File: config.mk
export PLATFORM = asap7
export DESIGN_NAME = mc_control_fsm
export DESIGN_NICKNAME = d
export VERILOG_FILES = /design/src/rtl/mc_control_fsm.sv
export SDC_FILE = /design/constraint.sdc
export NUM_CORES = 1
export LEC_CHECK = 0
export BUFFER_PORTS_ARGS = -buffer_cell BUFx2_ASAP7_75t_R
export CORE_MARGIN = 2
export CORE_UTILIZATION = 30
export CORNER = TC
export DETAILED_ROUTE_END_ITERATION = 8
export PLACE_DENSITY = 0.56
export SLEW_MARGIN = 15
export SYNTH_ARGS = -nofsm -noshare
export SYNTH_HDL_FRONTEND = slang
export SYNTH_SLANG_ARGS = --single-unit
File: constraint.sdc
# times in ps, capacitances in fF
create_clock -name clk -period 485 [get_ports clk]
set_clock_uncertainty 10 [all_clocks]
set_input_delay 48.5 -clock clk [delete_from_list [all_inputs] [get_ports clk]]
set_output_delay 48.5 -clock clk [all_outputs]
set_load 1 [all_outputs]
File: src/rtl/mc_control_fsm.sv
// Multi-cycle RV32 control FSM with a memory wait timeout and a retired-instruction count.
// Optional: define CTRL_TRAP_EN so that illegal opcodes lock into TRAP until reset.
module mc_control_fsm #(
  parameter int CNT_W       = 64,
  parameter int MEM_TIMEOUT = 15
) (
  input  logic             clk,
  input  logic             reset,
  input  logic [6:0]       opcode,
  input  logic [2:0]       funct3,
  input  logic             alu_zero,
  input  logic             imem_ready,
  input  logic             dmem_ready,
  output logic             imem_read,
  output logic             ir_write,
  output logic             pc_write,
  output logic [1:0]       pc_source,
  output logic             alu_src_a,
  output logic [1:0]       alu_src_b,
  output logic [1:0]       alu_op,
  output logic             load_reg_a,
  output logic             load_reg_b,
  output logic             load_alu_out,
  output logic             load_mdr,
  output logic             reg_write,
  output logic [1:0]       wb_sel,
  output logic             dmem_read,
  output logic             dmem_write,
  output logic             mem_err,
  output logic             trap,
  output logic [CNT_W-1:0] instret,
  output logic [3:0]       state
);

  localparam int WT_W  = (MEM_TIMEOUT < 2) ? 1 : $clog2(MEM_TIMEOUT + 1);
  localparam int TO_M1 = (MEM_TIMEOUT > 0) ? MEM_TIMEOUT - 1 : 0;
  localparam logic [WT_W-1:0] TO_LIM = WT_W'(TO_M1);

  localparam logic [6:0] OP_R  = 7'b0110011;
  localparam logic [6:0] OP_I  = 7'b0010011;
  localparam logic [6:0] OP_LD = 7'b0000011;
  localparam logic [6:0] OP_ST = 7'b0100011;
  localparam logic [6:0] OP_BR = 7'b1100011;
  localparam logic [6:0] OP_J  = 7'b1101111;

  typedef enum logic [3:0] {
    FETCH  = 4'd0,
    DECODE = 4'd1,
    EXEC_R = 4'd2,
    EXEC_I = 4'd3,
    ALU_WB = 4'd4,
    ADDR   = 4'd5,
    MEM_RD = 4'd6,
    MEM_WB = 4'd7,
    MEM_WR = 4'd8,
    BRANCH = 4'd9,
    JAL    = 4'd10,
    TRAP   = 4'd11
  } state_t;

  state_t          st, st_n;
  logic [WT_W-1:0] wait_cnt;
  logic            waiting;
  logic            timeout;
  logic            retire;

  assign waiting = (st == FETCH  && !imem_ready)
                 | (st == MEM_RD && !dmem_ready)
                 | (st == MEM_WR && !dmem_ready);

  // Fires in the wait cycle that brings the counter to the limit; a ready wins.
  assign timeout = (MEM_TIMEOUT != 0) && waiting && (wait_cnt == TO_LIM);

  always_ff @(posedge clk or negedge reset) begin
    if (!reset) begin
      st       <= FETCH;
      wait_cnt <= '0;
      instret  <= '0;
      mem_err  <= 1'b0;
    end else begin
      st      <= st_n;
      mem_err <= timeout;
      if (retire)
        instret <= instret + CNT_W'(1);
      if (st_n != st || timeout)
        wait_cnt <= '0;
      else if (waiting)
        wait_cnt <= wait_cnt + WT_W'(1);
    end
  end

  always_comb begin
    st_n         = st;
    retire       = 1'b0;
    imem_read    = 1'b0;
    ir_write     = 1'b0;
    pc_write     = 1'b0;
    pc_source    = 2'b00;
    alu_src_a    = 1'b0;
    alu_src_b    = 2'b00;
    alu_op       = 2'b00;
    load_reg_a   = 1'b0;
    load_reg_b   = 1'b0;
    load_alu_out = 1'b0;
    load_mdr     = 1'b0;
    reg_write    = 1'b0;
    wb_sel       = 2'b00;
    dmem_read    = 1'b0;
    dmem_write   = 1'b0;
    unique case (st)
      FETCH: begin
        imem_read = 1'b1;
        alu_src_b = 2'b01;
        if (imem_ready) begin
          ir_write = 1'b1;
          pc_write = 1'b1;
          st_n     = DECODE;
        end
      end
      DECODE: begin
        load_reg_a   = 1'b1;
        load_reg_b   = 1'b1;
        load_alu_out = 1'b1;
        alu_src_b    = 2'b10;
        unique case (opcode)
          OP_R:         st_n = EXEC_R;
          OP_I:         st_n = EXEC_I;
          OP_LD, OP_ST: st_n = ADDR;
          OP_BR:        st_n = BRANCH;
          OP_J:         st_n = JAL;
          default: begin
`ifdef CTRL_TRAP_EN
            st_n = TRAP;
`else
            st_n   = FETCH;
            retire = 1'b1;
`endif
          end
        endcase
      end
      EXEC_R: begin
        alu_src_a    = 1'b1;
        alu_op       = 2'b10;
        load_alu_out = 1'b1;
        st_n         = ALU_WB;
      end
      EXEC_I: begin
        alu_src_a    = 1'b1;
        alu_src_b    = 2'b10;
        alu_op       = 2'b11;
        load_alu_out = 1'b1;
        st_n         = ALU_WB;
      end
      ALU_WB: begin
        reg_write = 1'b1;
        st_n      = FETCH;
        retire    = 1'b1;
      end
      ADDR: begin
        alu_src_a    = 1'b1;
        alu_src_b    = 2'b10;
        load_alu_out = 1'b1;
        st_n         = (opcode == OP_LD) ? MEM_RD : MEM_WR;
      end
      MEM_RD: begin
        dmem_read = 1'b1;
        if (dmem_ready) begin
          load_mdr = 1'b1;
          st_n     = MEM_WB;
        end else if (timeout) begin
          st_n = FETCH;
        end
      end
      MEM_WB: begin
        reg_write = 1'b1;
        wb_sel    = 2'b01;
        st_n      = FETCH;
        retire    = 1'b1;
      end
      MEM_WR: begin
        dmem_write = 1'b1;
        if (dmem_ready) begin
          st_n   = FETCH;
          retire = 1'b1;
        end else if (timeout) begin
          st_n = FETCH;
        end
      end
      BRANCH: begin
        alu_src_a = 1'b1;
        alu_op    = 2'b01;
        pc_source = 2'b01;
        unique case (funct3)
          3'b000:  pc_write = alu_zero;
          3'b001:  pc_write = !alu_zero;
          default: pc_write = 1'b0;
        endcase
        st_n   = FETCH;
        retire = 1'b1;
      end
      JAL: begin
        pc_write  = 1'b1;
        pc_source = 2'b01;
        reg_write = 1'b1;
        wb_sel    = 2'b10;
        st_n      = FETCH;
        retire    = 1'b1;
      end
      TRAP: begin
`ifdef CTRL_TRAP_EN
        st_n = TRAP;
`else
        st_n = FETCH;
`endif
      end
      default: st_n = FETCH;
    endcase
  end

`ifdef CTRL_TRAP_EN
  assign trap = (st == TRAP);
`else
  assign trap = 1'b0;
`endif

  assign state = st;

endmodule

File: asap7_excerpts/config.mk
# From asap7/config.mk (excerpt)
# A value set with ?= is a default, which the design's own settings replace.
export DONT_USE_CELLS          = *x1p*_ASAP7* *xp*_ASAP7*
export DONT_USE_CELLS          += SDF* ICG*
export PLACE_DENSITY ?= 0.60
export MIN_ROUTING_LAYER       ?= M2
export MIN_CLK_ROUTING_LAYER   ?= M4
export MAX_ROUTING_LAYER       ?= M7
File: asap7_excerpts/tech.lef
# From asap7/lef/asap7_tech_1x_201209.lef (excerpt)
LAYER M1
  TYPE ROUTING ;
  DIRECTION VERTICAL ;
  PITCH 0.036 ;
  WIDTH 0.018 ;
END M1
LAYER M2
  TYPE ROUTING ;
  DIRECTION HORIZONTAL ;
  WIDTH 0.018 ;
  PITCH 0.045 0.036 ;
END M2
LAYER M3
  TYPE ROUTING ;
  DIRECTION VERTICAL ;
  PITCH 0.036 ;
  WIDTH 0.018 ;
END M3
LAYER M4
  TYPE ROUTING ;
  DIRECTION HORIZONTAL ;
  PITCH 0.048 ;
  WIDTH 0.024 ;
END M4
LAYER M5
  TYPE ROUTING ;
  DIRECTION VERTICAL ;
  PITCH 0.048 ;
  WIDTH 0.024 ;
END M5
LAYER M6
  TYPE ROUTING ;
  DIRECTION HORIZONTAL ;
  PITCH 0.064 ;
  WIDTH 0.032 ;
END M6
LAYER M7
  TYPE ROUTING ;
  DIRECTION VERTICAL ;
  PITCH 0.064 ;
  WIDTH 0.032 ;
  TYPE ROUTING ;
  DIRECTION VERTICAL ;
END M7
# From asap7/lef/asap7sc7p5t_28_R_1x_220121a.lef (excerpt)
SITE asap7sc7p5t
  CLASS CORE ;
  SIZE 0.054 BY 0.270 ;
END asap7sc7p5t
File: asap7_excerpts/setRC.tcl
# From asap7/setRC.tcl (excerpt)
# Resistance in kohm and capacitance in fF, per um of wire. Final timing uses extracted values instead.
set_layer_rc -layer M2 -resistance 4.62311E-02 -capacitance 1.84542E-01
set_layer_rc -layer M3 -resistance 3.63251E-02 -capacitance 1.53955E-01
set_layer_rc -layer M4 -resistance 2.03083E-02 -capacitance 1.89434E-01
set_layer_rc -layer M5 -resistance 1.93005E-02 -capacitance 1.71593E-01
set_layer_rc -layer M6 -resistance 1.18619E-02 -capacitance 1.76146E-01
set_layer_rc -layer M7 -resistance 1.25311E-02 -capacitance 1.47030E-01
set_wire_rc -signal -resistance 3.23151E-02 -capacitance 1.73323E-01
set_wire_rc -clock -resistance 5.13971E-02 -capacitance 1.44549E-01
File: asap7_excerpts/cells.lib
/* Excerpt of the cell library that the flow read, with its values unchanged. It holds, for a
   selection of cell families, the type with the most total area after synthesis of the first run.
   It also covers part of the worst setup path after synthesis of the first run. Delay tables are
   given for some arcs of that path, cut to the rows and columns near its slews and loads. Where
   several tables fit an arc's edges, the slowest sets its delay; tables that set no delay on this
   path are left out. Units and nominal conditions, the same in each file, are given once.
   Everything else is left out. */
/* asap7/lib/NLDM/asap7sc7p5t_SEQ_RVT_TT_nldm_220123.lib */
library (asap7sc7p5t_SEQ_RVT_TT_nldm_220123) {
  delay_model : table_lookup;
  capacitive_load_unit (1,ff);
  leakage_power_unit : "1pW";
  time_unit : "1ps";
  voltage_unit : "1V";
  input_threshold_pct_fall : 50;
  input_threshold_pct_rise : 50;
  nom_temperature : 25;
  nom_voltage : 0.7;
  output_threshold_pct_fall : 50;
  output_threshold_pct_rise : 50;
  slew_lower_threshold_pct_fall : 10;
  slew_lower_threshold_pct_rise : 10;
  slew_upper_threshold_pct_fall : 90;
  slew_upper_threshold_pct_rise : 90;
  operating_conditions (PVT_0P7V_25C) {
    process : 1;
    temperature : 25;
    voltage : 0.7;
  }
  lu_table_template (delay_template_7x7) {
    variable_1 : input_net_transition;
    variable_2 : total_output_net_capacitance;
  }
  cell (DFFASRHQNx1_ASAP7_75t_R) {
    area : 0.37908;
    leakage_power () {
      value : 288.555;
    }
    pin (QN) {
      direction : output;
      function : "IQN";
      timing () {
        related_pin : "CLK";
        timing_sense : non_unate;
        timing_type : rising_edge;
        cell_fall (delay_template_7x7) {
          index_1 ("5, 10, 20");
          index_2 ("2.88, 5.76");
          values ( \
            "67.2161, 80.6453", \
            "68.9454, 82.3745", \
            "72.3062, 85.7377" \
          );
        }
      }
    }
    pin (CLK) {
      direction : input;
      capacitance : 0.462899;
      rise_capacitance : 0.462899;
      fall_capacitance : 0.461096;
    }
    pin (D) {
      direction : input;
      capacitance : 0.561679;
      rise_capacitance : 0.561679;
      fall_capacitance : 0.558755;
    }
    pin (RESETN) {
      direction : input;
      capacitance : 0.73979;
      rise_capacitance : 0.73979;
      fall_capacitance : 0.737324;
    }
    pin (SETN) {
      direction : input;
      capacitance : 1.07945;
      rise_capacitance : 1.07724;
      fall_capacitance : 1.07945;
    }
    ff (IQN,IQNN) {
      clear : "!SETN";
      clocked_on : "CLK";
      next_state : "!D";
      preset : "!RESETN";
    }
  }
}
/* asap7/lib/NLDM/asap7sc7p5t_SIMPLE_RVT_TT_nldm_211120.lib.gz */
library (asap7sc7p5t_SIMPLE_RVT_TT_nldm_211120) {
  lu_table_template (delay_template_7x7_x1) {
    variable_1 : input_net_transition;
    variable_2 : total_output_net_capacitance;
  }
  cell (OR4x1_ASAP7_75t_R) {
    area : 0.10206;
    leakage_power () {
      value : 88.8269;
    }
    pin (Y) {
      direction : output;
      function : "(A) + (B) + (C) + (D)";
      timing () {
        related_pin : "C";
        timing_sense : positive_unate;
        timing_type : combinational;
        cell_fall (delay_template_7x7_x1) {
          index_1 ("20, 40");
          index_2 ("0.72, 1.44, 2.88");
          values ( \
            "39.0437, 43.1296, 49.7185", \
            "42.902, 46.9748, 53.553" \
          );
        }
      }
      timing () {
        related_pin : "D";
        timing_sense : positive_unate;
        timing_type : combinational;
        cell_fall (delay_template_7x7_x1) {
          index_1 ("5, 10, 20, 40, 80");
          index_2 ("1.44, 2.88, 5.76");
          values ( \
            "40.7448, 47.3437, 58.3922", \
            "41.7428, 48.3407, 59.393", \
            "43.6281, 50.2253, 61.2706", \
            "47.0284, 53.5922, 64.6341", \
            "52.0525, 58.8766, 70.0989" \
          );
        }
      }
    }
    pin (A) {
      direction : input;
      capacitance : 0.596175;
      rise_capacitance : 0.596175;
      fall_capacitance : 0.592498;
    }
    pin (B) {
      direction : input;
      capacitance : 0.551855;
      rise_capacitance : 0.541074;
      fall_capacitance : 0.551855;
    }
    pin (C) {
      direction : input;
      capacitance : 0.547777;
      rise_capacitance : 0.537029;
      fall_capacitance : 0.547777;
    }
    pin (D) {
      direction : input;
      capacitance : 0.567232;
      rise_capacitance : 0.554792;
      fall_capacitance : 0.567232;
    }
  }
  cell (OR5x1_ASAP7_75t_R) {
    area : 0.11664;
    pin (Y) {
      direction : output;
      function : "(A) + (B) + (C) + (D) + (E)";
      timing () {
        related_pin : "E";
        timing_sense : positive_unate;
        timing_type : combinational;
        cell_fall (delay_template_7x7_x1) {
          index_1 ("10, 20, 40, 80");
          index_2 ("0.72, 1.44");
          values ( \
            "46.5301, 51.051", \
            "48.4148, 52.9409", \
            "51.6454, 56.1852", \
            "56.4926, 61.1164" \
          );
        }
      }
    }
    pin (A) {
      direction : input;
      capacitance : 0.516661;
      rise_capacitance : 0.516661;
      fall_capacitance : 0.515297;
    }
    pin (B) {
      direction : input;
      capacitance : 0.469667;
      rise_capacitance : 0.458156;
      fall_capacitance : 0.469667;
    }
    pin (C) {
      direction : input;
      capacitance : 0.468006;
      rise_capacitance : 0.456165;
      fall_capacitance : 0.468006;
    }
    pin (D) {
      direction : input;
      capacitance : 0.468636;
      rise_capacitance : 0.457041;
      fall_capacitance : 0.468636;
    }
    pin (E) {
      direction : input;
      capacitance : 0.505944;
      rise_capacitance : 0.493509;
      fall_capacitance : 0.505944;
    }
  }
  cell (XNOR2x1_ASAP7_75t_R) {
    area : 0.17496;
    pin (Y) {
      direction : output;
      function : "(A * B) + (!A * !B)";
      timing () {
        related_pin : "B";
        timing_sense : negative_unate;
        timing_type : combinational;
        when : "!A";
        cell_rise (delay_template_7x7_x1) {
          index_1 ("10, 20, 40");
          index_2 ("0.72, 1.44");
          values ( \
            "11.5028, 14.4283", \
            "13.9732, 17.0987", \
            "17.5456, 21.2578" \
          );
        }
      }
    }
    pin (A) {
      direction : input;
      capacitance : 1.51956;
      rise_capacitance : 1.48636;
      fall_capacitance : 1.51956;
    }
    pin (B) {
      direction : input;
      capacitance : 1.51635;
      rise_capacitance : 1.50544;
      fall_capacitance : 1.51635;
    }
  }
  cell (XNOR2x2_ASAP7_75t_R) {
    area : 0.16038;
    leakage_power () {
      value : 236.537;
    }
    pin (Y) {
      direction : output;
      function : "(A * B) + (!A * !B)";
    }
    pin (A) {
      direction : input;
      capacitance : 0.972655;
      rise_capacitance : 0.968393;
      fall_capacitance : 0.972655;
    }
    pin (B) {
      direction : input;
      capacitance : 0.940348;
      rise_capacitance : 0.940348;
      fall_capacitance : 0.83577;
    }
  }
}
Word-level counts from Yosys, hierarchy flattened
Index checks and enable logic that the tools add are counted.
{ "totals": {"reg_bits": 73, "latchBits": 0, "ramBits": 0, "romBits": 0, "out_inout_bits": 89, "word_cells": 75, "n_memories": 0} }
{ "classes": {"add_sub_neg": 2, "multipliers": 0, "div_mod_pow": 0, "n_lt_le_gt_ge": 0, "eq_ne": 19, "n_shift": 0, "muxes": 28, "bitwise_logic": 2, "n_reduce_logical": 20} }
{ "op_table": {"columns": ["operator", "n"], "rows": [
  ["adder 64 x 1 -> 64 bit (second input constant)", 1],
  ["two-way mux 4 bit", 7],
  ["one-hot mux 4 bit (6 select lines)", 1],
  ["one-hot mux 4 bit (5 select lines)", 1],
  ["equality test 4 x 3 -> 1 bit (second input constant)", 4],
  ["equality test 4 bit (second input constant)", 4],
  ["equality test 7 x 6 -> 1 bit (second input constant)", 2],
  ["equality test 7 bit (second input constant)", 2],
  ["two-way mux 1 bit", 13],
  ["OR reduction 4 bit", 3],
  ["equality test 4 x 2 -> 1 bit (second input constant)", 2],
  ["one-hot mux 2 bit (2 select lines)", 2],
  ["equality test 7 x 2 -> 1 bit (second input constant)", 1],
  ["equality test 7 x 5 -> 1 bit (second input constant)", 1],
  ["one-hot mux 1 bit (3 select lines)", 2],
  ["one-hot mux 2 bit (3 select lines)", 1],
  ["OR reduction 2 bit", 3],
  ["OR reduction 3 bit", 2],
  ["OR reduction 6 bit", 1],
  ["adder 4 x 1 -> 4 bit (second input constant)", 1],
  ["equality test 4 x 1 -> 1 bit (second input constant)", 1],
  ["logical AND 1 bit", 4],
  ["logical NOT 4 bit", 1],
  ["!= test 4 bit", 1],
  ["7 further kinds", 10]
]} }

Depth between registers and ports, before layout
Gate-level depths: netlist of the first run.
{ "logic_depth": {"ltp_word": 11, "depth_mapped": 8, "depth_no_buf": 6} }

Worst setup path before layout of the first run
OpenSTA, ideal clock, no wires.
{ "synth_timing": {"kind": "reg-to-reg", "start": "register instret[28]", "end": "register instret[63]", "t_arrival_ps": 313.5, "setup_slack_ps": 136.8, "path_stages_with_launch": 7, "n_path_buf": 0, "period_less_slack_ps": 348.2, "path_cell_list": "DFFASRHQNx1 -> OR4x1 -> OR4x1 -> OR5x1 -> OR5x1 -> OR4x1 -> XNOR2x1"} }
{ "synth_via": {"elab_chain_cells": 1} }
{ "synth_lines": {"columns": ["item", "line", "source"], "rows": [
  ["start: declaration", "31", "output logic [CNT_W-1:0] instret,"],
  ["start signal: assignment", "84", "instret <= instret + CNT_W'(1);"],
  ["adder 64 x 1 -> 64 bit", "84", null]
]} }
No other way between the ends.
A chain may end at the register's enable or synchronous reset.

Final worst setup path of the first run
{ "layout_timing": {"start": "register st[0], in the netlist state[0]", "end": "register instret[40]"} }
{ "layout_via": {"elab_chain_cells": 3} }
{ "layout_lines": {"columns": ["item", "line", "source"], "rows": [
  ["start: declaration", "61", "state_t st, st_n;"],
  ["start signal: assignment", "81", "st <= st_n;"],
  ["equality test 4 bit / equality test 4 x 3 -> 1 bit (equally long branches)", "110", "unique case (st)"],
  ["OR reduction 4 bit (no line)", null, null],
  ["one-hot mux 1 bit (3 select lines) *", "110", null]
]} }
Mark *: on every way between the ends. The rest lies on a longest branch, timed or not.

Cells and area after synthesis of the first run, for the excerpt's cell types
{ "synth_cell_usage": {"columns": ["cell", "n", "total_area_um2"], "rows": [
  ["DFFASRHQNx1", 73, 27.673],
  ["XNOR2x2", 58, 9.302],
  ["OR4x1", 48, 4.899],
  ["OR5x1", 17, 1.983],
  ["XNOR2x1", 6, 1.050],
  ["types not in the excerpt (26)", 240, 18.779],
  ["all cells", 442, 63.685]
]} }

Cell delays on the worst setup path before layout of the first run
OpenSTA, ideal clock, no wires.
{ "synth_path_start": {"kind": "reg-to-reg", "launch_clock_arrival_ps": 0.0} }
{ "synth_arcs": {"columns": ["cell", "arc", "edge_in_out", "input_transition_ps", "load_cap_fF", "arc_delay_ps", "t_out_ps"], "rows": [
  ["DFFASRHQNx1", "CLK to QN", "rise to fall", 0.0, 3.25, 67.2, 67.2],
  ["OR4x1", "D to Y", "fall to fall", 40.5, 1.65, 48.1, 115.3],
  ["OR4x1", "C to Y", "fall to fall", 20.8, 1.65, 44.2, 159.5],
  ["OR5x1", "E to Y", "fall to fall", 21.0, 1.03, 50.5, 210.0],
  ["OR5x1", "E to Y", "fall to fall", 18.8, 0.57, 47.2, 257.3],
  ["OR4x1", "D to Y", "fall to fall", 15.0, 1.52, 43.0, 300.3],
  ["XNOR2x1", "B to Y", "fall to rise", 19.8, 0.56, 13.2, 313.5]
]} }
{ "synth_path_end": {"t_arrival_ps": 313.5, "required_time_ps": 450.4, "setup_slack_ps": 136.8} }

==> results of run 1 <==
[cell families (layout without fill, tap and decap cells)]
| logic type | after synthesis | in the layout | share of synthesized area (%) |
|---|---|---|---|
| AND/OR/NAND/NOR | 175 | 175 | 26.5 |
| flip-flops | 73 | 73 | 43.5 |
| buffers and inverters | 97 | 197 | 7.62 |
| XOR/XNOR | 65 | 65 | 16.5 |
| AO/OA/AOI/OAI | 30 | 30 | 5.75 |
| other | 2 | 75 | 0.137 |
[cell type report]
class                      instances  area (sq um)  area share, %
timing repair buffer             103          7.54           9.67
inverter                          79          3.50           4.49
clock buffer                      12          1.50           1.93
tie                               75          3.28           4.21
sequential                        73          27.7           35.5
tap                              106          3.09           3.97
multi-input combinational        270          31.1           39.9
clock inverter                     3         0.262          0.337
[report_power, final]
group          total [uW]  internal (uW)  switching (uW)
Sequential            190            170            20.5
Combinational        96.0           49.6            46.4
Clock                 125           60.5            64.9
[layer usage]
layer  track usage (%)  part of all wire (%)
M3                10.8                    48
M4                3.05                    12
M2                11.9                    37
M6                   0                     0
M7                   0                     0
M5                1.41                   2.8
[through the flow]
stage / power, uW / instances / hold WS, ps
after floorplan: 258 / 515 / 17.3
after global placement: 292 / 706 / 56.2
after detailed placement: 293 / 706 / 56.2
after CTS: 416 / 721 / 1.33
after global routing: 429 / 721 / 0.270
final: 412 / 721 / -3.43
[Yosys cell counts, drive strengths merged, types with 3 or more instances]
master	instances	area [sq um]
AND4	8	0.816
OR2	9	0.816
BUF	18	1.36
DFFASRHQN	73	27.7
AND2	13	1.14
OR4	51	5.25
INV	79	3.50
NOR2	17	1.49
AO31	3	0.700
AND3	12	1.05
AND5	3	0.350
AO21	7	0.612
XNOR2	64	10.4
OA21	5	0.510
OR3	38	3.32
OAI21	6	0.700
OR5	17	1.98
NAND2	6	0.525
OA211	6	0.700
[how the worst max path moves through the flow]
stage	cells past startpoint	slack, ps	to	from
detailed placement	6	85	instret[7]	state[0]
global route	6	62	instret[36]	state[0]
finish	6	80	instret[40]	state[0]
global placement	6	92	instret[7]	state[0]
CTS	6	80	instret[7]	state[0]
floorplan	6	137	instret[63]	instret[28]
[critical path: cells and delay by family, from the launching register on]
kind,cells,cell delay [ps]
AO/OA/AOI/OAI,2,96
flip-flops,1,94
XOR/XNOR,1,30
AND/OR/NAND/NOR,2,119
buffers and inverters,1,33
[state kept, by name (all words and copies together), names as in the netlist]
| register | count |
|---|---|
| instret | 64 |
| mem_err | 1 |
| state | 4 |
| wait_cnt | 4 |
==> metrics.txt, run 1 <==
Worst-Margin Slew=173 ps; first-pass iteration count of the detailed router=4; Critical Path End Type=flip-flop; M3 WL=757 um; core area=207 sq um; Final TNS setup=0 ps; CTS Hold Bufs=0; status=finished with violations; final core utilization=37.6%; die area=345 sq um; Max stage delay cell, worst path=DFFASRHQNx1; most frequent cells in the layout=BUFx2 (101), INVx1 (76), DFFASRHQNx1 (73), TIEHIx1 (73), XNOR2x2 (58); Final ANT Viol Nets=0; GRT Resource Usage Total=5.53%; RR Startpoint=state[0]; max incr delay on CP=94 ps; dpl cell area=76.2 sq um; wire length on M2=591 um; # setup viols final=0; via count=4776; clock-pin transition on the worst setup and hold timing paths=23 ps; Post-Route WL=1590 um; WP data arrival=442 ps; Hold Slack=-3.43 ps; Max FO, Critical Path=21; period utilisation layout=83.6%; Initial Utilization=30.8%; Layout Nets=626; gr ovfl total=0; Area Overhead vs Synth=22.3%; row count=53; root buf cell=BUFx4; minimum clock period=405 ps; n_diodes=0; worst path cell trace=INVx2 -> AND4x1 -> OAI21x1 -> AO31x2 -> OR5x1 -> XNOR2x2; hpwl dp=1260 um; startpoint class of the critical path=flip-flop; type of the worst setup path=flip-flop to flip-flop; max frequency=2470 MHz; Clock Path Buffers=2; clock latency on the worst-skew pair=64 ps; max-slew violation count=0; Final Wtd Congestion=0.552; # DRC=0; Seq/Total Area, Yosys=43.5%; Inserted Clock Buffers=9; RSZ-0062 raised after global routing=false; Max IR drop VDD=1.46 mV; max_slew headroom=45.9%; Synth async-reset ratio=100%; clock sinks=73; Resize count post-CTS=0; ys flop type=DFFASRHQNx1; hold crit path type=input pin to asynchronous set/reset pin; die width=18.6 um; leading cell type in the layout, fill and taps excluded=BUFx2; LEAKAGE=0.0656 uW; failing checks=negative hold slack; Final Hold Viols=6; vias in the first global route=4480; Fill cells=1076; Synth Instances=442; Synthesis Warnings=1; syn_area_per_cell=0.144 sq um; WL per Instance=2.20 um; max-cap viol count=0; first-pass GRT wire length=2440 um; setup slack after layout=79.5 ps; FF-to-FF path depth=6; Mapped Area=63.7 sq um; post-CTS setup buffer count=0; worst reg2reg setup slack=80 ps; ratio of cells with drive above 1 in the final layout=35.6%; I/O Buffers=101; CP required=522 ps; pin count of the biggest net entering global routing=39; I/O Pins=104; H-tree depth=3; drt initial violations=149; Final Instance Area=77.9 sq um; Via density=6.62; CTS tree=built; Reg-to-Reg End=instret[40]; routed wl M4=193 um; die height=18.6 um; flops & latches, synth=73; PD cells=5280 nW/um^2; Yosys cell types=31; post-place setup slack=84.9 ps
Power figures use the tool's default switching activity.
==> run 2: changes to the inputs <==
==> constraint.sdc (replaced) <==
# times in ps, capacitances in fF
create_clock -name clk -period 400 [get_ports clk]
set_clock_uncertainty 10 [all_clocks]
set_input_delay 40 -clock clk [delete_from_list [all_inputs] [get_ports clk]]
set_output_delay 40 -clock clk [all_outputs]
set_load 1 [all_outputs]
==> run 2 against run 1 <==
The flow now finishes without violations. Cell area grew 1.8%. Sequential share of layout area shrank 0.63 points. Critical endpoint is now instret[15]. Power grew 23%. Cell count grew 2.2%. Flip-flop and latch count is the same. Utilization grew 0.68 points. Fmax grew 8.6%. Setup slack lost 53 ps. Combinational power grew 34%. Clock power grew 22%. Non-clock buffer count grew 15. Die area is the same.
==> metrics.txt, run 2 (synthesis results as in run 1) <==
Resize count post-CTS=0 (unchanged); I/O Pins=104 (unchanged); Inserted Clock Buffers=9 (unchanged); worst path cell trace=OR4x1 -> OR3x1 -> OR3x1 -> AO31x2 -> OR5x1 -> XNOR2x2 (was INVx2 -> AND4x1 -> OAI21x1 -> AO31x2 -> OR5x1 -> XNOR2x2); cell mode on critical path=OR3x1; Area Overhead vs Synth=24.5% (was 22.3%); dpl cell area=77.4 sq um (was 76.2 sq um); clock sinks=73 (unchanged); clock-pin transition on the worst setup and hold timing paths=25 ps (was 23 ps); Hold Slack=3.40 ps (was -3.43 ps); Clock Path Buffers=2 (unchanged); Max stage delay cell, worst path=DFFASRHQNx1 (unchanged); family with the most delay on the worst path=simple AND/OR/NAND/NOR gates (unchanged); first-pass iteration count of the detailed router=4 (unchanged); P_int=345 uW (was 280 uW); Final ANT Viol Nets=0 (unchanged); switching power=163 uW (was 132 uW); status=finished, final reports clean (was finished with violations); Final Instance Area=79.3 sq um (was 77.9 sq um); max reg flops=64 (unchanged); Max IR drop VDD=1.60 mV (was 1.46 mV); GRT Resource Usage Total=5.73% (was 5.53%); core area=207 sq um (unchanged); minimum clock period=373 ps (was 405 ps); Final Hold Viols=0 (was 6); CP required=438 ps (was 522 ps); root buf cell=BUFx4 (unchanged); hpwl dp=1300 um (was 1260 um); Comb pwr share=25.5% (was 23.3%); most frequent cells in the layout=BUFx2 (103), INVx1 (76), DFFASRHQNx1 (73), TIEHIx1 (73), XNOR2x2 (58) (was BUFx2 (101), INVx1 (76), DFFASRHQNx1 (73), TIEHIx1 (73), XNOR2x2 (58)); Final TNS setup=0 ps (unchanged); startpoint class of the critical path=flip-flop (unchanged); Buf/Inv on CP=0 (was 1); WL per Instance=2.21 um (was 2.20 um); Clk pwr share=30.2% (was 30.5%); period utilisation layout=93.4% (was 83.6%); gr ovfl total=0 (unchanged); hold crit path type=input pin to asynchronous set/reset pin (unchanged); H-tree depth=3 (unchanged); row count=53 (unchanged); I/O Buffers=101 (unchanged); RSZ-0062 raised after global routing=false (unchanged); clock latency on the worst-skew pair=64 ps (about the same); max-cap viol count=0 (unchanged); Worst-Margin Slew=203 ps (was 173 ps); die height=18.6 um (unchanged); Sw Ratio=32.1% (was 32.0%); Largest Register=instret (unchanged); max_slew headroom=36.7% (was 45.9%); WP data arrival=411 ps (was 442 ps); drt initial violations=175 (was 149); type of the worst setup path=flip-flop to flip-flop (unchanged); max incr delay on CP=78 ps (was 94 ps); max frequency=2680 MHz (was 2470 MHz); pin count of the biggest net entering global routing=45 (was 39); die width=18.6 um (unchanged); # DRC=0 (unchanged); first-pass GRT wire length=2520 um (was 2440 um); Critical Path End Type=flip-flop (unchanged); ratio of cells with drive above 1 in the final layout=37.2% (was 35.6%); PD cells=6400 nW/um^2 (was 5280 nW/um^2); max-slew violation count=0 (unchanged); Layout Nets=641 (was 626); Tot Pwr=508 uW (was 412 uW); Cell Count Post-Placement=720 (was 706); Max FO, Critical Path=16 (was 21); leading cell type in the layout, fill and taps excluded=BUFx2 (unchanged); Final Wtd Congestion=0.557 (was 0.552); die area=345 sq um (unchanged); # setup viols final=0 (unchanged); Post-Route WL=1630 um (was 1590 um); CTS tree=built (unchanged); Via density=6.55 (was 6.62); vias in the first global route=4591 (was 4480); via count=4824 (was 4776); Non-Filler Instances=737 (was 721); Initial Utilization=30.8% (unchanged); Flop pwr share=44.3% (was 46.2%); LEAKAGE=0.0683 uW (was 0.0656 uW); n_diodes=0 (unchanged)
[run 2: cell types whose count changed in the layout (fill, tap and decap cells not counted), sizes merged]
cell,previous run,this run
BUF,115,131
[run 2: layer usage]
metal	vias up	GRT usage (%)	wire length, um
M7	-	0	0
M6	0	0	0
M5	0	1.53	49
M4	58	3.14	197
M3	306	10.9	763
M2	2673	12.5	616
M1	1787	-	-
[run 2: power by group through the flow]
stage / clock, uW / combinational (uW) / sequential (uW)
floorplan: 0 / 81.7 / 232
global placement: 0 / 131 / 230
detailed placement: 0 / 131 / 231
CTS: 156 / 132 / 225
global route: 164 / 139 / 227
finish: 153 / 129 / 225
[run 2: what timing repair did]
item	CTS	global route
hold buffers	0	1
endpoints found under the hold margin	0	1
setup buffers	0	0
[run 2: layout make-up]
class	instances	area, sq um
timing repair buffer	118	8.89
sequential	73	27.7
tie	75	3.28
multi-input combinational	270	31.1
fill	1048	128
tap	106	3.09
inverter	79	3.50
clock inverter	3	0.262
clock buffer	13	1.55
[run 2: per-stage QoR]
stage	setup slack (ps)	utilization, %
after floorplan	51.8	-
after detailed placement	32.6	37.4
after global placement	36.9	37.4
final	26.6	38.3
after CTS	27.9	38.3
after global routing	15.7	38.3
[run 2: worst paths after layout]
path	from	to	slack [ps]	depth (start not counted)
worst max-delay path	instret[2]	instret[15]	27	6
worst min register to register	instret[63]	instret[63]	55	2
min in group clk	opcode[5]	state[3]	17	4
max in group asynchronous	reset	state[1]	262	2
worst max register to register	instret[2]	instret[15]	27	6
worst min-delay path	reset	instret[41]	3	1
